### src/rtl/exp_pkg.sv
// Shared definitions for the exponential-accelerator host driver:
// state encoding, datapath widths, parameter defaults and result packing.
package exp_pkg;

  localparam int X_W    = 16;
  localparam int INT_W  = 2;
  localparam int FRAC_W = 16;
  localparam int RES_W  = 18;

  localparam int DEF_START_CYCLES = 2;
  localparam int DEF_TIMEOUT      = 64;

  typedef enum logic [1:0] {
    ST_IDLE  = 2'd0,
    ST_START = 2'd1,
    ST_WAIT  = 2'd2,
    ST_RESP  = 2'd3
  } exp_drv_state_t;

  // Result is kept as one 2.16 word so the capture and hold logic stays in one register.
  function automatic logic [RES_W-1:0] pack_res(input logic [INT_W-1:0]  ip,
                                                input logic [FRAC_W-1:0] fp);
    return {ip, fp};
  endfunction

endpackage

### src/rtl/exp_timeout_counter.sv
// Clearable, enabled up-counter used as the WAIT-state watchdog; expired is
// high once the count has reached TIMEOUT-1, and the count saturates there.
module exp_timeout_counter
  import exp_pkg::*;
#(
  parameter int TIMEOUT = DEF_TIMEOUT
) (
  input  logic clk,
  input  logic rst,
  input  logic clr,
  input  logic en,
  output logic expired
);

  localparam int CNT_W = (TIMEOUT > 2) ? $clog2(TIMEOUT) : 1;
  localparam logic [CNT_W-1:0] CNT_LAST = CNT_W'(TIMEOUT - 1);
  localparam logic [CNT_W-1:0] CNT_ONE  = CNT_W'(1);
  localparam logic [CNT_W-1:0] CNT_ZERO = CNT_W'(0);

  logic [CNT_W-1:0] cnt_r;
  logic             expired_s;

  assign expired_s = (cnt_r == CNT_LAST);
  assign expired   = expired_s;

  // Watchdog count register: clear has priority, increments stop at the last value.
  always_ff @(posedge clk) begin
    if (!rst) begin
      cnt_r <= CNT_ZERO;
    end else if (clr) begin
      cnt_r <= CNT_ZERO;
    end else if (en && !expired_s) begin
      cnt_r <= cnt_r + CNT_ONE;
    end else begin
      cnt_r <= cnt_r;
    end
  end

endmodule

### src/rtl/exp_driver.sv
// Host-side initiator for the exponential accelerator: request channel in,
// start/done handshake to the accelerator, watchdog, response channel out.
module exp_driver
  import exp_pkg::*;
#(
  parameter int START_CYCLES = DEF_START_CYCLES,
  parameter int TIMEOUT      = DEF_TIMEOUT
) (
  input  logic              clk,
  input  logic              rst,
  input  logic              req_valid,
  output logic              req_ready,
  input  logic [X_W-1:0]    req_x,
  output logic              acc_start,
  output logic [X_W-1:0]    acc_x,
  input  logic              acc_done,
  input  logic [INT_W-1:0]  acc_intpart,
  input  logic [FRAC_W-1:0] acc_fracpart,
  output logic              rsp_valid,
  input  logic              rsp_ready,
  output logic [INT_W-1:0]  rsp_intpart,
  output logic [FRAC_W-1:0] rsp_fracpart,
  output logic              rsp_timeout,
  output logic              busy
);

  localparam int SCNT_W = $clog2(START_CYCLES + 1);
  localparam logic [SCNT_W-1:0] SCNT_LOAD = SCNT_W'(START_CYCLES);
  localparam logic [SCNT_W-1:0] SCNT_ONE  = SCNT_W'(1);
  localparam logic [SCNT_W-1:0] SCNT_ZERO = SCNT_W'(0);

  exp_drv_state_t    state_r, state_s;
  logic [SCNT_W-1:0] scnt_r, scnt_s;
  logic              acc_start_r, acc_start_s;
  logic [X_W-1:0]    acc_x_r, acc_x_s;
  logic [RES_W-1:0]  res_r, res_s;
  logic              timeout_r, timeout_s;
  logic              req_ready_r;
  logic              rsp_valid_r;
  logic              busy_r;
  logic              wd_clr_s;
  logic              wd_en_s;
  logic              wd_expired_s;

  exp_timeout_counter #(
    .TIMEOUT (TIMEOUT)
  ) u_wd (
    .clk     (clk),
    .rst     (rst),
    .clr     (wd_clr_s),
    .en      (wd_en_s),
    .expired (wd_expired_s)
  );

  // Next-state and datapath-update logic for the start/done sequencer.
  always_comb begin
    state_s     = state_r;
    scnt_s      = scnt_r;
    acc_start_s = 1'b0;
    acc_x_s     = acc_x_r;
    res_s       = res_r;
    timeout_s   = timeout_r;
    wd_clr_s    = 1'b1;
    wd_en_s     = 1'b0;
    case (state_r)
      ST_IDLE: begin
        if (req_valid && req_ready_r) begin
          state_s = ST_START;
          acc_x_s = req_x;
          scnt_s  = SCNT_LOAD;
        end else begin
          state_s = ST_IDLE;
        end
      end
      ST_START: begin
        // One setup cycle with x stable precedes the start pulse.
        if (scnt_r != SCNT_ZERO) begin
          acc_start_s = 1'b1;
          scnt_s      = scnt_r - SCNT_ONE;
        end else begin
          state_s = ST_WAIT;
        end
      end
      ST_WAIT: begin
        wd_clr_s = 1'b0;
        // Done is checked before expiry so a same-cycle done still returns data.
        if (acc_done) begin
          res_s     = pack_res(acc_intpart, acc_fracpart);
          timeout_s = 1'b0;
          state_s   = ST_RESP;
        end else if (wd_expired_s) begin
          res_s     = RES_W'(0);
          timeout_s = 1'b1;
          state_s   = ST_RESP;
        end else begin
          wd_en_s = 1'b1;
        end
      end
      ST_RESP: begin
        if (rsp_valid_r && rsp_ready) begin
          state_s = ST_IDLE;
        end else begin
          state_s = ST_RESP;
        end
      end
      default: begin
        state_s = ST_IDLE;
      end
    endcase
  end

  // State and registered-output update; handshake flags are derived from the next state.
  always_ff @(posedge clk) begin
    if (!rst) begin
      state_r     <= ST_IDLE;
      scnt_r      <= SCNT_ZERO;
      acc_start_r <= 1'b0;
      acc_x_r     <= {X_W{1'b0}};
      res_r       <= {RES_W{1'b0}};
      timeout_r   <= 1'b0;
      req_ready_r <= 1'b0;
      rsp_valid_r <= 1'b0;
      busy_r      <= 1'b0;
    end else begin
      state_r     <= state_s;
      scnt_r      <= scnt_s;
      acc_start_r <= acc_start_s;
      acc_x_r     <= acc_x_s;
      res_r       <= res_s;
      timeout_r   <= timeout_s;
      req_ready_r <= (state_s == ST_IDLE);
      rsp_valid_r <= (state_s == ST_RESP);
      busy_r      <= (state_s != ST_IDLE);
    end
  end

  assign req_ready    = req_ready_r;
  assign acc_start    = acc_start_r;
  assign acc_x        = acc_x_r;
  assign rsp_valid    = rsp_valid_r;
  assign rsp_intpart  = res_r[RES_W-1:FRAC_W];
  assign rsp_fracpart = res_r[FRAC_W-1:0];
  assign rsp_timeout  = timeout_r;
  assign busy         = busy_r;

endmodule
### config.mk
export PLATFORM = ihp-sg13g2
export DESIGN_NAME = exp_driver
export DESIGN_NICKNAME = d
export VERILOG_FILES = /design/src/rtl/exp_pkg.sv /design/src/rtl/exp_timeout_counter.sv /design/src/rtl/exp_driver.sv
export SDC_FILE = /design/constraint.sdc
export NUM_CORES = 1
export LEC_CHECK = 0
export ABC_AREA = 0
export BUFFER_PORTS_ARGS = -buffer_cell sg13g2_buf_1
export CAP_MARGIN = 40
export CORE_MARGIN = 35
export CORE_UTILIZATION = 35
export CTS_CLUSTER_DIAMETER = 150
export DETAILED_ROUTE_END_ITERATION = 10
export GPL_ROUTABILITY_DRIVEN = 1
export PLACE_DENSITY_LB_ADDON = 0.25
export SYNTH_ARGS = -nofsm -noshare
export SYNTH_HDL_FRONTEND = slang
export SYNTH_SLANG_ARGS = --single-unit
### constraint.sdc
create_clock -name clk -period 1 [get_ports clk]
set_input_delay 0.15 -clock clk [delete_from_list [all_inputs] [get_ports clk]]
set_output_delay 0.15 -clock clk [all_outputs]
set_load 0.01 [all_outputs]
### ihp-sg13g2_excerpts/config.mk
# From ihp-sg13g2/config.mk (excerpt)
# A value set with ?= is a default, which the design's own settings replace.
export DONT_USE_CELLS += \
sg13g2_lgcp_1 \
sg13g2_sighold \
sg13g2_slgcp_1 \
sg13g2_dfrbp_2
export IO_PLACER_V ?= Metal2
export IO_PLACER_H ?= Metal3
export CORE_MARGIN ?= 17.5
export PLACE_DENSITY ?= 0.65
export MIN_ROUTING_LAYER    ?= Metal2
export MAX_ROUTING_LAYER    ?= Metal5
### ihp-sg13g2_excerpts/tech.lef
# From ihp-sg13g2/lef/sg13g2_tech.lef (excerpt)
LAYER Metal1
  TYPE ROUTING ;
  DIRECTION HORIZONTAL ;
  PITCH 0.42 ;
  WIDTH 0.16 ;
END Metal1
LAYER Metal2
  TYPE ROUTING ;
  DIRECTION VERTICAL ;
  PITCH 0.48 ;
  WIDTH 0.20 ;
END Metal2
LAYER Metal3
  TYPE ROUTING ;
  DIRECTION HORIZONTAL ;
  PITCH 0.42 ;
  WIDTH 0.20 ;
END Metal3
LAYER Metal4
  TYPE ROUTING ;
  DIRECTION VERTICAL ;
  PITCH 0.48 ;
  WIDTH 0.20 ;
END Metal4
LAYER Metal5
  TYPE ROUTING ;
  DIRECTION HORIZONTAL ;
  PITCH 0.42 ;
  WIDTH 0.20 ;
END Metal5
# From ihp-sg13g2/lef/sg13g2_stdcell.lef (excerpt)
SITE CoreSite
  CLASS CORE ;
  SIZE 0.48 BY 3.78 ;
END CoreSite
### ihp-sg13g2_excerpts/setRC.tcl
# From ihp-sg13g2/setRC.tcl (excerpt)
# kohm/um and pF/um, for estimates until the routed wires are extracted.
set_layer_rc -layer Metal2 -resistance 2.53519E-03 -capacitance 1.69121E-04
set_layer_rc -layer Metal3 -resistance 1.54329E-03 -capacitance 1.82832E-04
set_layer_rc -layer Metal4 -resistance 6.31424E-04 -capacitance 1.66454E-04
set_layer_rc -layer Metal5 -resistance 6.84051E-04 -capacitance 8.57431E-05
set_wire_rc -signal -resistance 2.07259E-03 -capacitance 1.73072E-04
set_wire_rc -clock -resistance 2.48603E-03 -capacitance 1.44812E-04
### ihp-sg13g2_excerpts/cells.lib
/* An excerpt, not the whole library; the values are those that the flow read. It holds, for a
   selection of cell families, the type with the most total area after synthesis of the first run.
   It also covers part of the worst setup path after synthesis of the first run. Delay tables are
   given for some arcs of that path. Everything else is left out. */
/* ihp-sg13g2/lib/sg13g2_stdcell_typ_1p20V_25C.lib */
library (sg13g2_stdcell_typ_1p20V_25C) {
  delay_model : table_lookup;
  capacitive_load_unit (1,pf);
  leakage_power_unit : "1pW";
  time_unit : "1ns";
  voltage_unit : "1V";
  input_threshold_pct_fall : 50;
  input_threshold_pct_rise : 50;
  nom_temperature : 25;
  nom_voltage : 1.2;
  output_threshold_pct_fall : 50;
  output_threshold_pct_rise : 50;
  slew_lower_threshold_pct_fall : 20;
  slew_lower_threshold_pct_rise : 20;
  slew_upper_threshold_pct_fall : 80;
  slew_upper_threshold_pct_rise : 80;
  operating_conditions (sg13g2_stdcell_typ_1p20V_25C) {
    process : 1;
    temperature : 25;
    voltage : 1.2;
  }
  lu_table_template (TIMING_DELAY_7x7ds1) {
    variable_1 : input_net_transition;
    variable_2 : total_output_net_capacitance;
  }
  cell (sg13g2_and2_1) {
    area : 9.072;
    cell_leakage_power : 137.61;
    pin (X) {
      direction : "output";
      function : "(A*B)";
      max_capacitance : 0.3;
    }
    pin (A) {
      direction : "input";
      capacitance : 0.00254256;
      rise_capacitance : 0.00254437;
      fall_capacitance : 0.00254074;
    }
    pin (B) {
      direction : "input";
      capacitance : 0.00253612;
      rise_capacitance : 0.0025895;
      fall_capacitance : 0.00248274;
    }
  }
  cell (sg13g2_dfrbpq_1) {
    area : 48.9888;
    cell_leakage_power : 510.516;
    pin (Q) {
      direction : "output";
      function : "IQ";
      max_capacitance : 0.3;
      timing () {
        related_pin : "CLK";
        timing_sense : non_unate;
        timing_type : rising_edge;
        cell_rise (TIMING_DELAY_7x7ds1) {
          index_1 ("0.0186, 0.0966, 0.174, 0.3294, 0.6408, 1.263, 2.5074");
          index_2 ("0.001, 0.0234, 0.039, 0.0648, 0.108, 0.18, 0.3");
          values ( \
            "0.156312, 0.221556, 0.264872, 0.336742, 0.456284, 0.655461, 0.98727", \
            "0.193883, 0.259702, 0.303134, 0.374646, 0.494267, 0.693571, 1.02603", \
            "0.219552, 0.28525, 0.328671, 0.400172, 0.519756, 0.718981, 1.05283", \
            "0.258003, 0.323679, 0.367198, 0.438686, 0.558207, 0.75734, 1.0894", \
            "0.313349, 0.378983, 0.422406, 0.494019, 0.613563, 0.812697, 1.14462", \
            "0.389671, 0.455303, 0.498808, 0.570266, 0.689911, 0.889149, 1.22102", \
            "0.492522, 0.55849, 0.601935, 0.673454, 0.793027, 0.992345, 1.32417" \
          );
        }
      }
    }
    pin (CLK) {
      direction : "input";
      capacitance : 0.00276968;
      rise_capacitance : 0.00296935;
      fall_capacitance : 0.00253673;
    }
    pin (D) {
      direction : "input";
      capacitance : 0.00141962;
      rise_capacitance : 0.00140953;
      fall_capacitance : 0.00142972;
    }
    pin (RESET_B) {
      direction : "input";
      capacitance : 0.00508666;
      rise_capacitance : 0.00509659;
      fall_capacitance : 0.00507838;
    }
    ff (IQ,IQN) {
      clear : "RESET_B'";
      clocked_on : "CLK";
      next_state : "D";
    }
  }
  cell (sg13g2_mux2_1) {
    area : 18.144;
    cell_leakage_power : 246.339;
    pin (X) {
      direction : "output";
      function : "(!S*A0)+(S*A1)";
      max_capacitance : 0.3;
    }
    pin (A0) {
      direction : "input";
      capacitance : 0.00278055;
      rise_capacitance : 0.00282301;
      fall_capacitance : 0.00273808;
    }
    pin (A1) {
      direction : "input";
      capacitance : 0.00288461;
      rise_capacitance : 0.0029269;
      fall_capacitance : 0.00284232;
    }
    pin (S) {
      direction : "input";
      capacitance : 0.00505031;
      rise_capacitance : 0.00509659;
      fall_capacitance : 0.00500403;
    }
  }
  cell (sg13g2_nand2_1) {
    area : 7.2576;
    cell_leakage_power : 81.2456;
    pin (Y) {
      direction : "output";
      function : "!(A*B)";
      max_capacitance : 0.3;
    }
    pin (A) {
      direction : "input";
      capacitance : 0.00288593;
      rise_capacitance : 0.00292764;
      fall_capacitance : 0.00284422;
    }
    pin (B) {
      direction : "input";
      capacitance : 0.00297812;
      rise_capacitance : 0.00309603;
      fall_capacitance : 0.0028602;
    }
  }
  cell (sg13g2_nand4_1) {
    area : 10.8864;
    pin (Y) {
      direction : "output";
      function : "!(A*B*C*D)";
      max_capacitance : 0.3;
      timing () {
        related_pin : "C";
        timing_sense : negative_unate;
        timing_type : combinational;
        cell_fall (TIMING_DELAY_7x7ds1) {
          index_1 ("0.0186, 0.0966, 0.174, 0.3294, 0.6408, 1.263, 2.5074");
          index_2 ("0.001, 0.0234, 0.039, 0.0648, 0.108, 0.18, 0.3");
          values ( \
            "0.0791897, 0.257114, 0.379621, 0.581898, 0.920276, 1.48483, 2.42468", \
            "0.10484, 0.287102, 0.410026, 0.612881, 0.951772, 1.51633, 2.45636", \
            "0.122763, 0.31317, 0.436788, 0.639716, 0.978718, 1.5433, 2.48382", \
            "0.149237, 0.359991, 0.487556, 0.692292, 1.03187, 1.59691, 2.53813", \
            "0.184844, 0.43981, 0.57861, 0.793643, 1.13878, 1.70466, 2.64554", \
            "0.231357, 0.56474, 0.728882, 0.968928, 1.3381, 1.91894, 2.86522", \
            "0.305536, 0.750595, 0.96008, 1.24848, 1.67121, 2.30329, 3.28792" \
          );
        }
      }
    }
    pin (A) {
      direction : "input";
      capacitance : 0.00287103;
      rise_capacitance : 0.00290247;
      fall_capacitance : 0.00283958;
    }
    pin (B) {
      direction : "input";
      capacitance : 0.00301034;
      rise_capacitance : 0.00310698;
      fall_capacitance : 0.00291369;
    }
    pin (C) {
      direction : "input";
      capacitance : 0.00302907;
      rise_capacitance : 0.00313842;
      fall_capacitance : 0.00291972;
    }
    pin (D) {
      direction : "input";
      capacitance : 0.00299934;
      rise_capacitance : 0.00312127;
      fall_capacitance : 0.00287742;
    }
  }
}
* Cells and area after synthesis of the first run, for the excerpt's cell types
** Instances and area
- dfrbpq_1 :: count 49, total area 2400.5 um^2
- mux2_1 :: count 17, total area 308.4 um^2
- nand2_1 :: count 27, total area 196.0 um^2
- and2_1 :: count 21, total area 190.5 um^2
- nand4_1 :: count 1, total area 10.9 um^2
- other types (22) :: count 93, total area 930.7 um^2
- total :: count 208, total area 4037.0 um^2

* Cell delays on the worst setup path before layout of the first run
OpenSTA, ideal clock, no wires.
** Launch
- Path type :: register to register
- Clock arrival at the launching flip-flop :: 0.0000 ns
** Arcs
- dfrbpq_1 :: arc CLK to Q, edge in and out rise to rise, input transition 0.0000 ns, fanout 6, load 0.0181 pF, cell delay 0.1972 ns, output arrival 0.1972 ns
- nand4_1 :: arc C to Y, edge in and out rise to fall, input transition 0.0829 ns, fanout 2, load 0.0086 pF, cell delay 0.1620 ns, output arrival 0.3592 ns
- nor2_2 :: arc B to Y, edge in and out fall to rise, input transition 0.1359 ns, fanout 3, load 0.0088 pF, cell delay 0.0887 ns, output arrival 0.4478 ns
- a21o_2 :: arc A1 to X, edge in and out rise to rise, input transition 0.0737 ns, fanout 1, load 0.0087 pF, cell delay 0.1260 ns, output arrival 0.5739 ns
- buf_8 :: arc A to X, edge in and out rise to rise, input transition 0.0372 ns, fanout 9, load 0.0450 pF, cell delay 0.0822 ns, output arrival 0.6561 ns
- buf_16 :: arc A to X, edge in and out rise to rise, input transition 0.0364 ns, fanout 10, load 0.0346 pF, cell delay 0.0712 ns, output arrival 0.7273 ns
- o21ai_1 :: arc A1 to Y, edge in and out rise to fall, input transition 0.0234 ns, fanout 1, load 0.0014 pF, cell delay 0.0498 ns, output arrival 0.7772 ns
** End of the path
- Data arrival time :: 0.7772 ns
- Data required time :: 0.8787 ns
- Setup slack :: 0.1016 ns

==> summary.txt, run 1 <==
Outcome
  – Status: complete, no violations

Drt
  – Wirelength per Cell: 23.6 um
  – Drt initial violations: 36
  – ANT nets after route: 0
  – First-pass DRT Iterations: 4
  – Vias: 1784
  – Drc violations: 0
  – Vias per cell: between 4 and 5
  – Total wire length: 8740 um

Yosys
  – Most used flip-flop cell after synthesis: dfrbpq_1
  – Yosys Warn Count: 1
  – Register area share after synthesis: 59.5%
  – Syn Area/Cell: 19.4 sq um
  – Area of the mapped netlist: a little over 4000 sq um
  – Leading area contributor after synthesis: dfrbpq_1
  – Commonest cells in the synthesized netlist: 49 x dfrbpq_1, 27 x nand2_1, 21 x and2_1, 20 x nand3_1, 19 x o21ai_1
  – Most common cell in the netlist: dfrbpq_1
  – Top cells by area, synth: dfrbpq_1 59%, mux2_1 7.6%, nand2_1 4.9%, and2_1 4.7%, nand3_1 4.5%
  – Netlist cell types: 27
  – Top-area cell type share of the netlist area: roughly three fifths
  – Synthesis-stage register bit count: approximately 50
  – Mapped Cells: 208

Placement
  – Area after DPL: ~5100 sq um
  – I/O Buffers: 77
  – GP Congestion: between 0.5 and 0.6
  – Place WS: -0.00206 ns
  – Placed wire-length estimate: about 7300 um

STA
  – Pins over their fanout limit: 0
  – Worst setup margin: between 0.06 and 0.07 ns
  – Worst-margin pin slew: 0.171 ns
  – Worst slew margin: 93.2%
  – Min Clock Period, post-route: about 0.93 ns
  – Final hold violation count: 0
  – Tcrit/Tclk final: between 90% and 100%
  – Slew Viols, Final: 0
  – FMAX: 1070 MHz
  – # setup viols final: 0
  – Setup Skew: a little over 0.007 ns

Critical path
  – CP arrival: 1.05 ns
  – RR Endpoint: res_r[12]$_SDFFE_PN0P_
  – CP startpoint: u_wd.cnt_r[2]$_SDFFE_PN0P_
  – Worst path required time: 1.11 ns
  – Endpoint class of the critical path: flip-flop
  – Critical Path End: res_r[12]$_SDFFE_PN0P_
  – Kind of critical path: reg -> reg
  – Critical path fanouts, max: 8
  – Reg2reg setup slack: around 0.066 ns
  – R2r worst-path depth: 5
  – Worst reg2reg startpoint: u_wd.cnt_r[2]$_SDFFE_PN0P_
  – CP Launch Type: flip-flop

Power and ir drop
  – Combinational power share: 9.1%
  – Clock share of power: 20.1%
  – Seq pwr share: 70.8%
  – LEAKAGE: 368 nW
  – Switching Share: 16.4%
  – VDD IR-drop max: 5590 uV
  – Pwr Density: 742 nW/um^2
  – P_int: about 3.3 mW
  – NetSw: 0.644 mW

Clock tree
  – TritonCTS Buffers: 9
  – TritonCTS clock tree: built
  – Worst skew pair latency: 0.23 ns
  – Clk slew on worst S/H paths: 0.05 ns
  – CTS Sinks: 49
  – CTS H-tree depth: 3
  – Cts hold-fix bufs: 0
  – CTS Root Cell: buf_4
  – CTS Buffer Depth: 2

Cells and area
  – Layout area overhead: 31.2%
  – Layout cell share with drive strength beyond 1: 7.28%
  – Nets: between 400 and 500
  – Antenna cell count: 0
  – Post-route cell area: 5300 sq um

Global routing
  – Global router's overall resource usage: 3.81%
  – First-pass GRT wire length: 13000 um
  – Initial antenna violation count: 0
  – Overflow after GRT: 0
  – Largest net degree at the start of global routing: 9
  – Vias in the first global route: 1912

Die
  – Tapcells: 0
  – FP Rows: 27
  – Die X-Extent: 177 um
  – Die Area: 31500 sq um
  – Starting Density: 37.0%
  – Core area: 10900 sq um
  – I/O pin total: 78
  – Die Ht: roughly 180 um

Min path
  – Hold crit path type: in -> reg

Run
  – Max Cap Viol: 0
-- worst min path at each step --
stage                                  start                       end  slack, ns  cells after the start
detailed placement  rsp_timeout$_SDFFE_PN0P_  rsp_timeout$_SDFFE_PN0P_       0.28                      2
finish                        acc_intpart[0]    res_r[16]$_SDFFE_PN0P_       0.07                      3
global placement    rsp_timeout$_SDFFE_PN0P_  rsp_timeout$_SDFFE_PN0P_       0.28                      2
CTS                           acc_intpart[0]    res_r[16]$_SDFFE_PN0P_       0.06                      3
global route                  acc_intpart[0]    res_r[16]$_SDFFE_PN0P_       0.05                      3
floorplan                    acc_fracpart[0]     res_r[0]$_SDFFE_PN0P_       0.25                      2
-- cells in the final DEF, fill, tap and decap left out, types with 9 or more instances in the layout --
cell,Yosys,routed
buf_1,6,100
tiehi,1,49
dfrbpq_1,49,48
nand2_1,27,26
and2_1,21,20
nand3_1,20,20
o21ai_1,19,19
mux2_1,17,17
buf_4,1,13
nor2_1,9,9
-- flip-flops by register name, summed over array words and instances (netlist names) --
| register | flops |
|---|---|
| acc_x | 16 |
| scnt_r | 2 |
| state_r | 2 |
| rsp_timeout | 1 |
| rsp_valid | 1 |
| req_ready | 1 |
| u_wd.cnt_r | 6 |
| res_r | 18 |
| acc_start | 1 |
| busy | 1 |
-- per-layer routing --
layer   up-vias  wire length, um  part of all wire (%)  global-route usage [%]
Metal1     1023                -                     -                       -
Metal2      750             4320                    49                    8.49
Metal3       11             4370                    50                    6.89
Metal4        0               44                  0.50                       0
Metal5        -                0                     0                       0
-- per-stage QoR --
| stage | power (mW) | cells | util [%] | hold WS [ns] | setup TNS, ns |
|---|---|---|---|---|---|
| 2_1_floorplan | 3.04 | 256 | - | 0.249 | 0 |
| 3_3_place_gp | 3.18 | 348 | 46.4 | 0.277 | 0 |
| 3_5_place_dp | 3.18 | 348 | 46.4 | 0.284 | -0.00206 |
| 4_1_cts | 3.97 | 366 | 48.1 | 0.0577 | 0 |
| 5_1_grt | 4.09 | 371 | 48.5 | 0.0499 | -0.00858 |
| 6_report | 3.93 | 371 | 48.5 | 0.0688 | 0 |
-- cell type report --
type / instances / area [sq um]
Inverter: 1 / 5.44
Timing Repair Buffer: 111 / 905
Tie cell: 49 / 356
Fill cell: 667 / 5630
Clock inverter: 7 / 38.1
Clock buffer: 9 / 131
Multi-Input combinational cell: 145 / 1460
Sequential cell: 49 / 2400
-- logic make-up after synthesis --
logic type / Yosys count / synth area share, %
AND/OR/NAND/NOR: 97 / 21.0
flip-flops: 49 / 59.5
AO/OA/AOI/OAI: 30 / 7.06
multiplexers: 17 / 7.64
buffers and inverters: 13 / 4.31
XOR/XNOR: 1 / 0.360
other: 1 / 0.180
-- what timing repair did --
| item | in CTS | in global routing |
|---|---|---|
| endpoints found under the setup margin | 13 | 34 |
| endpoints found under the hold margin | 0 | 0 |
| setup buffers | 2 | 5 |
| gates resized for setup | 0 | 3 |
| pin swaps | 0 | 5 |
-- power groups by stage --
| stage | registers [mW] | clock network (mW) | logic, mW |
|---|---|---|---|
| 6_report | 2.79 | 0.791 | 0.356 |
| 5_1_grt | 2.79 | 0.904 | 0.400 |
| 4_1_cts | 2.78 | 0.828 | 0.361 |
| 3_5_place_dp | 2.82 | 0 | 0.355 |
| 3_3_place_gp | 2.82 | 0 | 0.353 |
| 2_1_floorplan | 2.83 | 0 | 0.210 |
-- critical path: stages, from the launching register on --
cell      delay, ns
dfrbpq_1       0.19
nand4_1        0.18
nor2_2         0.10
a21o_2         0.15
buf_4          0.13
o21ai_1        0.07
Power figures use the tool's default switching activity.
==> run 2: changes to the inputs <==
--- a/config.mk
+++ b/config.mk
@@ -12,7 +12,6 @@
 export CORE_UTILIZATION = 35
 export CTS_CLUSTER_DIAMETER = 150
 export DETAILED_ROUTE_END_ITERATION = 10
-export GPL_ROUTABILITY_DRIVEN = 1
 export PLACE_DENSITY_LB_ADDON = 0.25
 export SYNTH_ARGS = -nofsm -noshare
 export SYNTH_HDL_FRONTEND = slang
==> constraint.sdc (replaced) <==
create_clock -name clk -period 0.8 [get_ports clk]
set_input_delay 0.12 -clock clk [delete_from_list [all_inputs] [get_ports clk]]
set_output_delay 0.12 -clock clk [all_outputs]
set_load 0.01 [all_outputs]
==> summary.txt, run 2 (synthesis gave the netlist of run 1 again) <==
Clock tree
  – Worst skew pair latency: 0.24 ns
  – TritonCTS Buffers: 9
  – CTS Sinks: 49
  – CTS Root Cell: buf_4
  – Clk slew on worst S/H paths: 0.05 ns
  – CTS H-tree depth: 3
  – TritonCTS clock tree: built
  – CTS Buffer Depth: 2
  – Cts hold-fix bufs: 0

STA
  – Worst-margin pin slew: approximately 0.17 ns
  – # setup viols final: 41
  – Slew Viols, Final: 0
  – Min Clock Period, post-route: 0.909 ns
  – Hold slack: around 0.036 ns
  – Pins over their fanout limit: 0
  – Worst setup margin: -0.109 ns
  – Tcrit/Tclk final: 114%
  – Worst slew margin: 93.1%
  – Final hold violation count: 0
  – RSZ-0062 raised after global routing: true
  – FMAX: 1100 MHz
  – Setup Skew: between 0.004 and 0.005 ns

Cells and area
  – Commonest non-fill, non-tap cells in the layout: 112 x buf_1, 49 x tiehi, 41 x dfrbpq_1
  – Nets: 422
  – Post-route cell area: 5600 sq um
  – Largest Register: res_r
  – Layout area overhead: 38.7%
  – Antenna cell count: 0
  – Layout cell share with drive strength beyond 1: approximately an eighth
  – Max reg flops: 18
  – Fill cells: 672
  – Commonest non-fill, non-tap cell in the layout: buf_1

Global routing
  – Most Crowded Layer GR: Metal2
  – Global router's overall resource usage: 3.93%
  – Overflow after GRT: 0
  – Global routing usage on Metal3: 6.53%
  – Metal2 usage: 9.50%
  – First-pass GRT wire length: 13300 um
  – Vias in the first global route: 1958
  – GR Util Metal4: 0%
  – Largest net degree at the start of global routing: 9
  – Initial antenna violation count: 0

Drt
  – Wirelength per Cell: 23.0 um
  – Vias per cell: between 4 and 5
  – Drt initial violations: 79
  – Total wire length: 8940 um
  – First-pass DRT Iterations: 4
  – Vias: 1771
  – ANT nets after route: 0
  – Drc violations: 0

Power and ir drop
  – VDD IR-drop max: a little over 10000 uV
  – P_int: 4.16 mW
  – Power consumption: 5.00 mW
  – Combinational power share: 10.3%
  – Pwr Density: 892 nW/um^2
  – NetSw: 0.831 mW
  – Seq pwr share: 69.7%
  – LEAKAGE: about 350 nW
  – Switching Share: 16.6%
  – Clock share of power: 20.0%

Placement
  – Placed wire-length estimate: ~7400 um
  – GP Congestion: approximately 0.54
  – I/O Buffers: 77
  – Area after DPL: 5260 sq um
  – Place WS: -0.119 ns

Critical path
  – Critical path fanouts, max: 8
  – CP arrival: 1.03 ns
  – Kind of critical path: reg -> reg
  – CP Launch Type: flip-flop
  – Endpoint class of the critical path: flip-flop
  – CP top delay family: simple AND/OR/NAND/NOR gates
  – Worst path required time: 0.92 ns
  – Count of buffer and inverter cells on the critical path: 1
  – CP max-delay cell: dfrbpq_2
  – CP Cell Sequence: nand4_1 -> nor2_2 -> a21o_2 -> buf_8 -> o21ai_1
  – Largest stage delay, worst path: ~0.19 ns

Die
  – Die Ht: about 180 um
  – I/O pin total: 78
  – Die X-Extent: ~180 um
  – FP Rows: 27
  – Core area: 10900 sq um
  – Tapcells: 0
  – Starting Density: 37.0%
  – Die Area: 31500 sq um

Outcome
  – Failing checks: setup timing
  – Status: finished, violations left

Run
  – Max Cap Viol: 0

Min path
  – Hold crit path type: in -> reg
## run 2: cell type report
| type | instances | area (sq um) | share of cell area [%] |
|---|---|---|---|
| clock buffers | 9 | 131 | 2.33 |
| tie cells | 49 | 356 | 6.35 |
| repair buffers | 128 | 1140 | 20.3 |
| flip-flops and latches | 49 | 2410 | 43.1 |
| clock inverters | 7 | 38.1 | 0.680 |
| inverters | 1 | 5.44 | 0.0972 |
| multi-input cells | 145 | 1520 | 27.1 |
## run 2: worst reg2reg max path, delay by kind of cell (launching register included)
kind            cells  stage delay (ns)
simple gates        2             0.27
compound gates      2             0.23
flops               1             0.19
buf+inv             1             0.11
## run 2: worst paths after layout
kind	start	end	slack, ns	depth (start not counted)
hold reg to reg	rsp_timeout$_SDFFE_PN0P_	rsp_timeout$_SDFFE_PN0P_	0.28	2
setup reg to reg	u_wd.cnt_r[2]$_SDFFE_PN0P_	res_r[13]$_SDFFE_PN0P_	-0.11	5
hold / removal	acc_fracpart[6]	res_r[6]$_SDFFE_PN0P_	0.04	3
setup / recovery	u_wd.cnt_r[2]$_SDFFE_PN0P_	res_r[13]$_SDFFE_PN0P_	-0.11	5
## run 2: routing by layer
metal   part of all wire (%)  wire length [um]  vias up
Metal2                    54              4860      713
Metal1                     -                 -     1054
Metal3                    46              4070        4
Metal5                     0                 0        -
Metal4                 0.067                 6        0
## run 2: timing repair
item / in CTS / in global routing
pin swaps: 16 / 12
setup buffers: 3 / 4
endpoints found under the hold margin: 0 / 0
resized for setup: 13 / 6
setup endpoints to repair: 42 / 46
## run 2: power groups by stage
| stage | Combinational [mW] | Clock, mW | Sequential [mW] |
|---|---|---|---|
| 2_1_floorplan | 0.285 | 0 | 3.55 |
| 3_3_place_gp | 0.477 | 0 | 3.53 |
| 3_5_place_dp | 0.478 | 0 | 3.53 |
| 4_1_cts | 0.512 | 1.05 | 3.48 |
| 5_1_grt | 0.573 | 1.13 | 3.49 |
| 6_report | 0.514 | 1.00 | 3.48 |
## run 2: stage by stage
stage                     cells  util [%]  setup TNS [ns]
after floorplan             256         -           -1.07
after global placement      365      48.2           -3.00
after detailed placement    365      48.2           -3.40
after CTS                   384      50.8           -3.42
after global routing        388      51.3           -5.00
final                       388      51.3           -2.77
==> run 3: changes to the inputs <==
==> constraint.sdc (replaced) <==
create_clock -name clk -period 0.8 [get_ports clk]
set_input_delay 0.12 -clock clk [delete_from_list [all_inputs] [get_ports clk]]
set_output_delay 0.12 -clock clk [all_outputs]
set_load 0.005 [all_outputs]
==> summary.txt, run 3 (synthesis gave the netlist of run 1 again) <==
Critical path
  – Critical path fanouts, max: 6
  – Kind of critical path: reg -> reg
  – Worst path required time: 0.91 ns
  – CP arrival: 1.00 ns
  – Endpoint class of the critical path: flip-flop
  – CP Cell Sequence: nand4_1 -> nor2_2 -> a21o_2 -> buf_2 -> o21ai_1
  – CP Launch Type: flip-flop
  – Largest stage delay, worst path: around 0.19 ns
  – CP max-delay cell: dfrbpq_2

Global routing
  – Global router's overall resource usage: 3.89%
  – Largest net degree at the start of global routing: 9
  – Overflow after GRT: 0
  – Initial antenna violation count: 0
  – Vias in the first global route: 2011
  – First-pass GRT wire length: 13400 um

Power and ir drop
  – Combinational power share: between 10 and 15%
  – P_int: 4.16 mW
  – Seq pwr share: around 70%
  – LEAKAGE: roughly 350 nW
  – VDD IR-drop max: ~8000 uV
  – Switching Share: between 10% and 20%
  – Pwr Density: 883 nW/um^2
  – NetSw: 0.789 mW
  – Clock share of power: 19.6%
  – Power consumption: 4.95 mW

STA
  – Slew Viols, Final: 0
  – Setup Skew: 0.00481 ns
  – # setup viols final: 43
  – Worst slew margin: between 90% and 100%
  – RSZ-0062 raised after global routing: true
  – Min Clock Period, post-route: about 0.89 ns
  – Final hold violation count: 0
  – Worst-margin pin slew: 0.149 ns
  – Tcrit/Tclk final: 112%
  – Pins over their fanout limit: 0
  – FMAX: 1120 MHz
  – Worst setup margin: -0.0942 ns

Drt
  – Vias per cell: 4.72
  – ANT nets after route: 0
  – First-pass DRT Iterations: 4
  – Wirelength per Cell: between 20 and 25 um
  – Vias: around 1800
  – Wl on Metal2: around 4700 um
  – Metal3 routed wirelength: between 3000 and 4000 um
  – Total wire length: 8780 um
  – Drt initial violations: 64
  – Drc violations: 0
  – Metal4 wire length: 89 um

Clock tree
  – CTS H-tree depth: 3
  – TritonCTS Buffers: 9
  – Worst skew pair latency: 0.23 ns
  – Cts hold-fix bufs: 0
  – CTS Buffer Depth: 2
  – TritonCTS clock tree: built
  – CTS Root Cell: buf_4
  – CTS Sinks: 49
  – Clk slew on worst S/H paths: 0.05 ns

Outcome
  – Status: finished, violations left
  – Failing checks: setup timing

Cells and area
  – Commonest non-fill, non-tap cells in the layout: 111 x buf_1, 49 x tiehi, 43 x dfrbpq_1
  – Layout area overhead: 38.9%
  – Post-route cell area: 5610 sq um
  – Max reg flops: 18
  – Antenna cell count: 0
  – Commonest non-fill, non-tap cell in the layout: buf_1
  – Layout cell share with drive strength beyond 1: 13.3%
  – Nets: approximately 430
  – Layout Utilization: 51.3%
  – Largest Register: res_r
  – Fill cells: 657

Placement
  – Area after DPL: roughly 5200 sq um
  – GP Congestion: 0.539
  – Placed wire-length estimate: about 7300 um
  – I/O Buffers: 77

Die
  – Die Area: 31500 sq um
  – Core area: between 10000 and 15000 sq um
  – Starting Density: 37.0%
  – Die Ht: 177 um
  – I/O pin total: 78
  – FP Rows: 27
  – Tapcells: 0
  – Die X-Extent: 177 um

Min path
  – Hold crit path type: in -> reg

Run
  – Max Cap Viol: 0
## run 3: changes by cell type in the layout (fill, tap and decap cells not counted), sizes merged
| cell | change |
|---|---|
| buf | +3 |
## run 3: power by group through the flow
stage	registers [mW]	clock network (mW)	logic [mW]
final	3.48	0.970	0.500
after floorplan	3.53	0	0.285
after detailed placement	3.53	0	0.463
after CTS	3.48	1.02	0.499
after global placement	3.53	0	0.460
after global routing	3.48	1.13	0.561
## run 3: repair_timing
action,4_1_cts,5_1_grt
resized for setup,9,12
pin swaps,29,16
endpoints found under the setup margin,42,46
gates cloned,0,0
setup buffers,10,4
## run 3: area by class of cell
type	count	area (sq um)	area share (%)
sequential	49	2410	43.0
multi-input combinational	145	1520	27.1
timing repair buffer	131	1140	20.4
tie	49	356	6.34
clock buffer	9	131	2.33
clock inverter	7	38.1	0.680
inverter	1	5.44	0.0971
## run 3: worst paths after layout
check        cells past startpoint                       end                       start  slack, ns
max                              5     res_r[0]$_SDFFE_PN0P_  u_wd.cnt_r[4]$_SDFFE_PN0P_      -0.09
min                              3     res_r[7]$_SDFFE_PN0P_             acc_fracpart[7]       0.04
max reg2reg                      5     res_r[0]$_SDFFE_PN0P_  u_wd.cnt_r[4]$_SDFFE_PN0P_      -0.09
min reg2reg                      2  rsp_timeout$_SDFFE_PN0P_    rsp_timeout$_SDFFE_PN0P_       0.30
## run 3: routing by layer
layer | part of all wire [%] | track usage [%]
Metal2 | 54 | 9.39
Metal3 | 45 | 6.47
Metal4 | 1.0 | 0
Metal5 | 0 | 0
## run 3: critical path, delay by kind of cell (launching register included)
family,cells,cell delay [ns]
AND/OR/NAND/NOR,2,0.25
buffers and inverters,1,0.10
flip-flops,1,0.19
AO/OA/AOI/OAI,2,0.22
## run 3: metrics by stage
step                      instances  worst slack [ns]  hold slack, ns  TNS, ns
after floorplan                 256           -0.0735           0.219    -1.04
after global placement          362           -0.0846           0.282    -2.28
after detailed placement        363            -0.129           0.282    -3.14
after CTS                       388            -0.121          0.0297    -3.82
after global routing            391            -0.178          0.0274    -6.01
final                           391           -0.0942          0.0450    -3.18
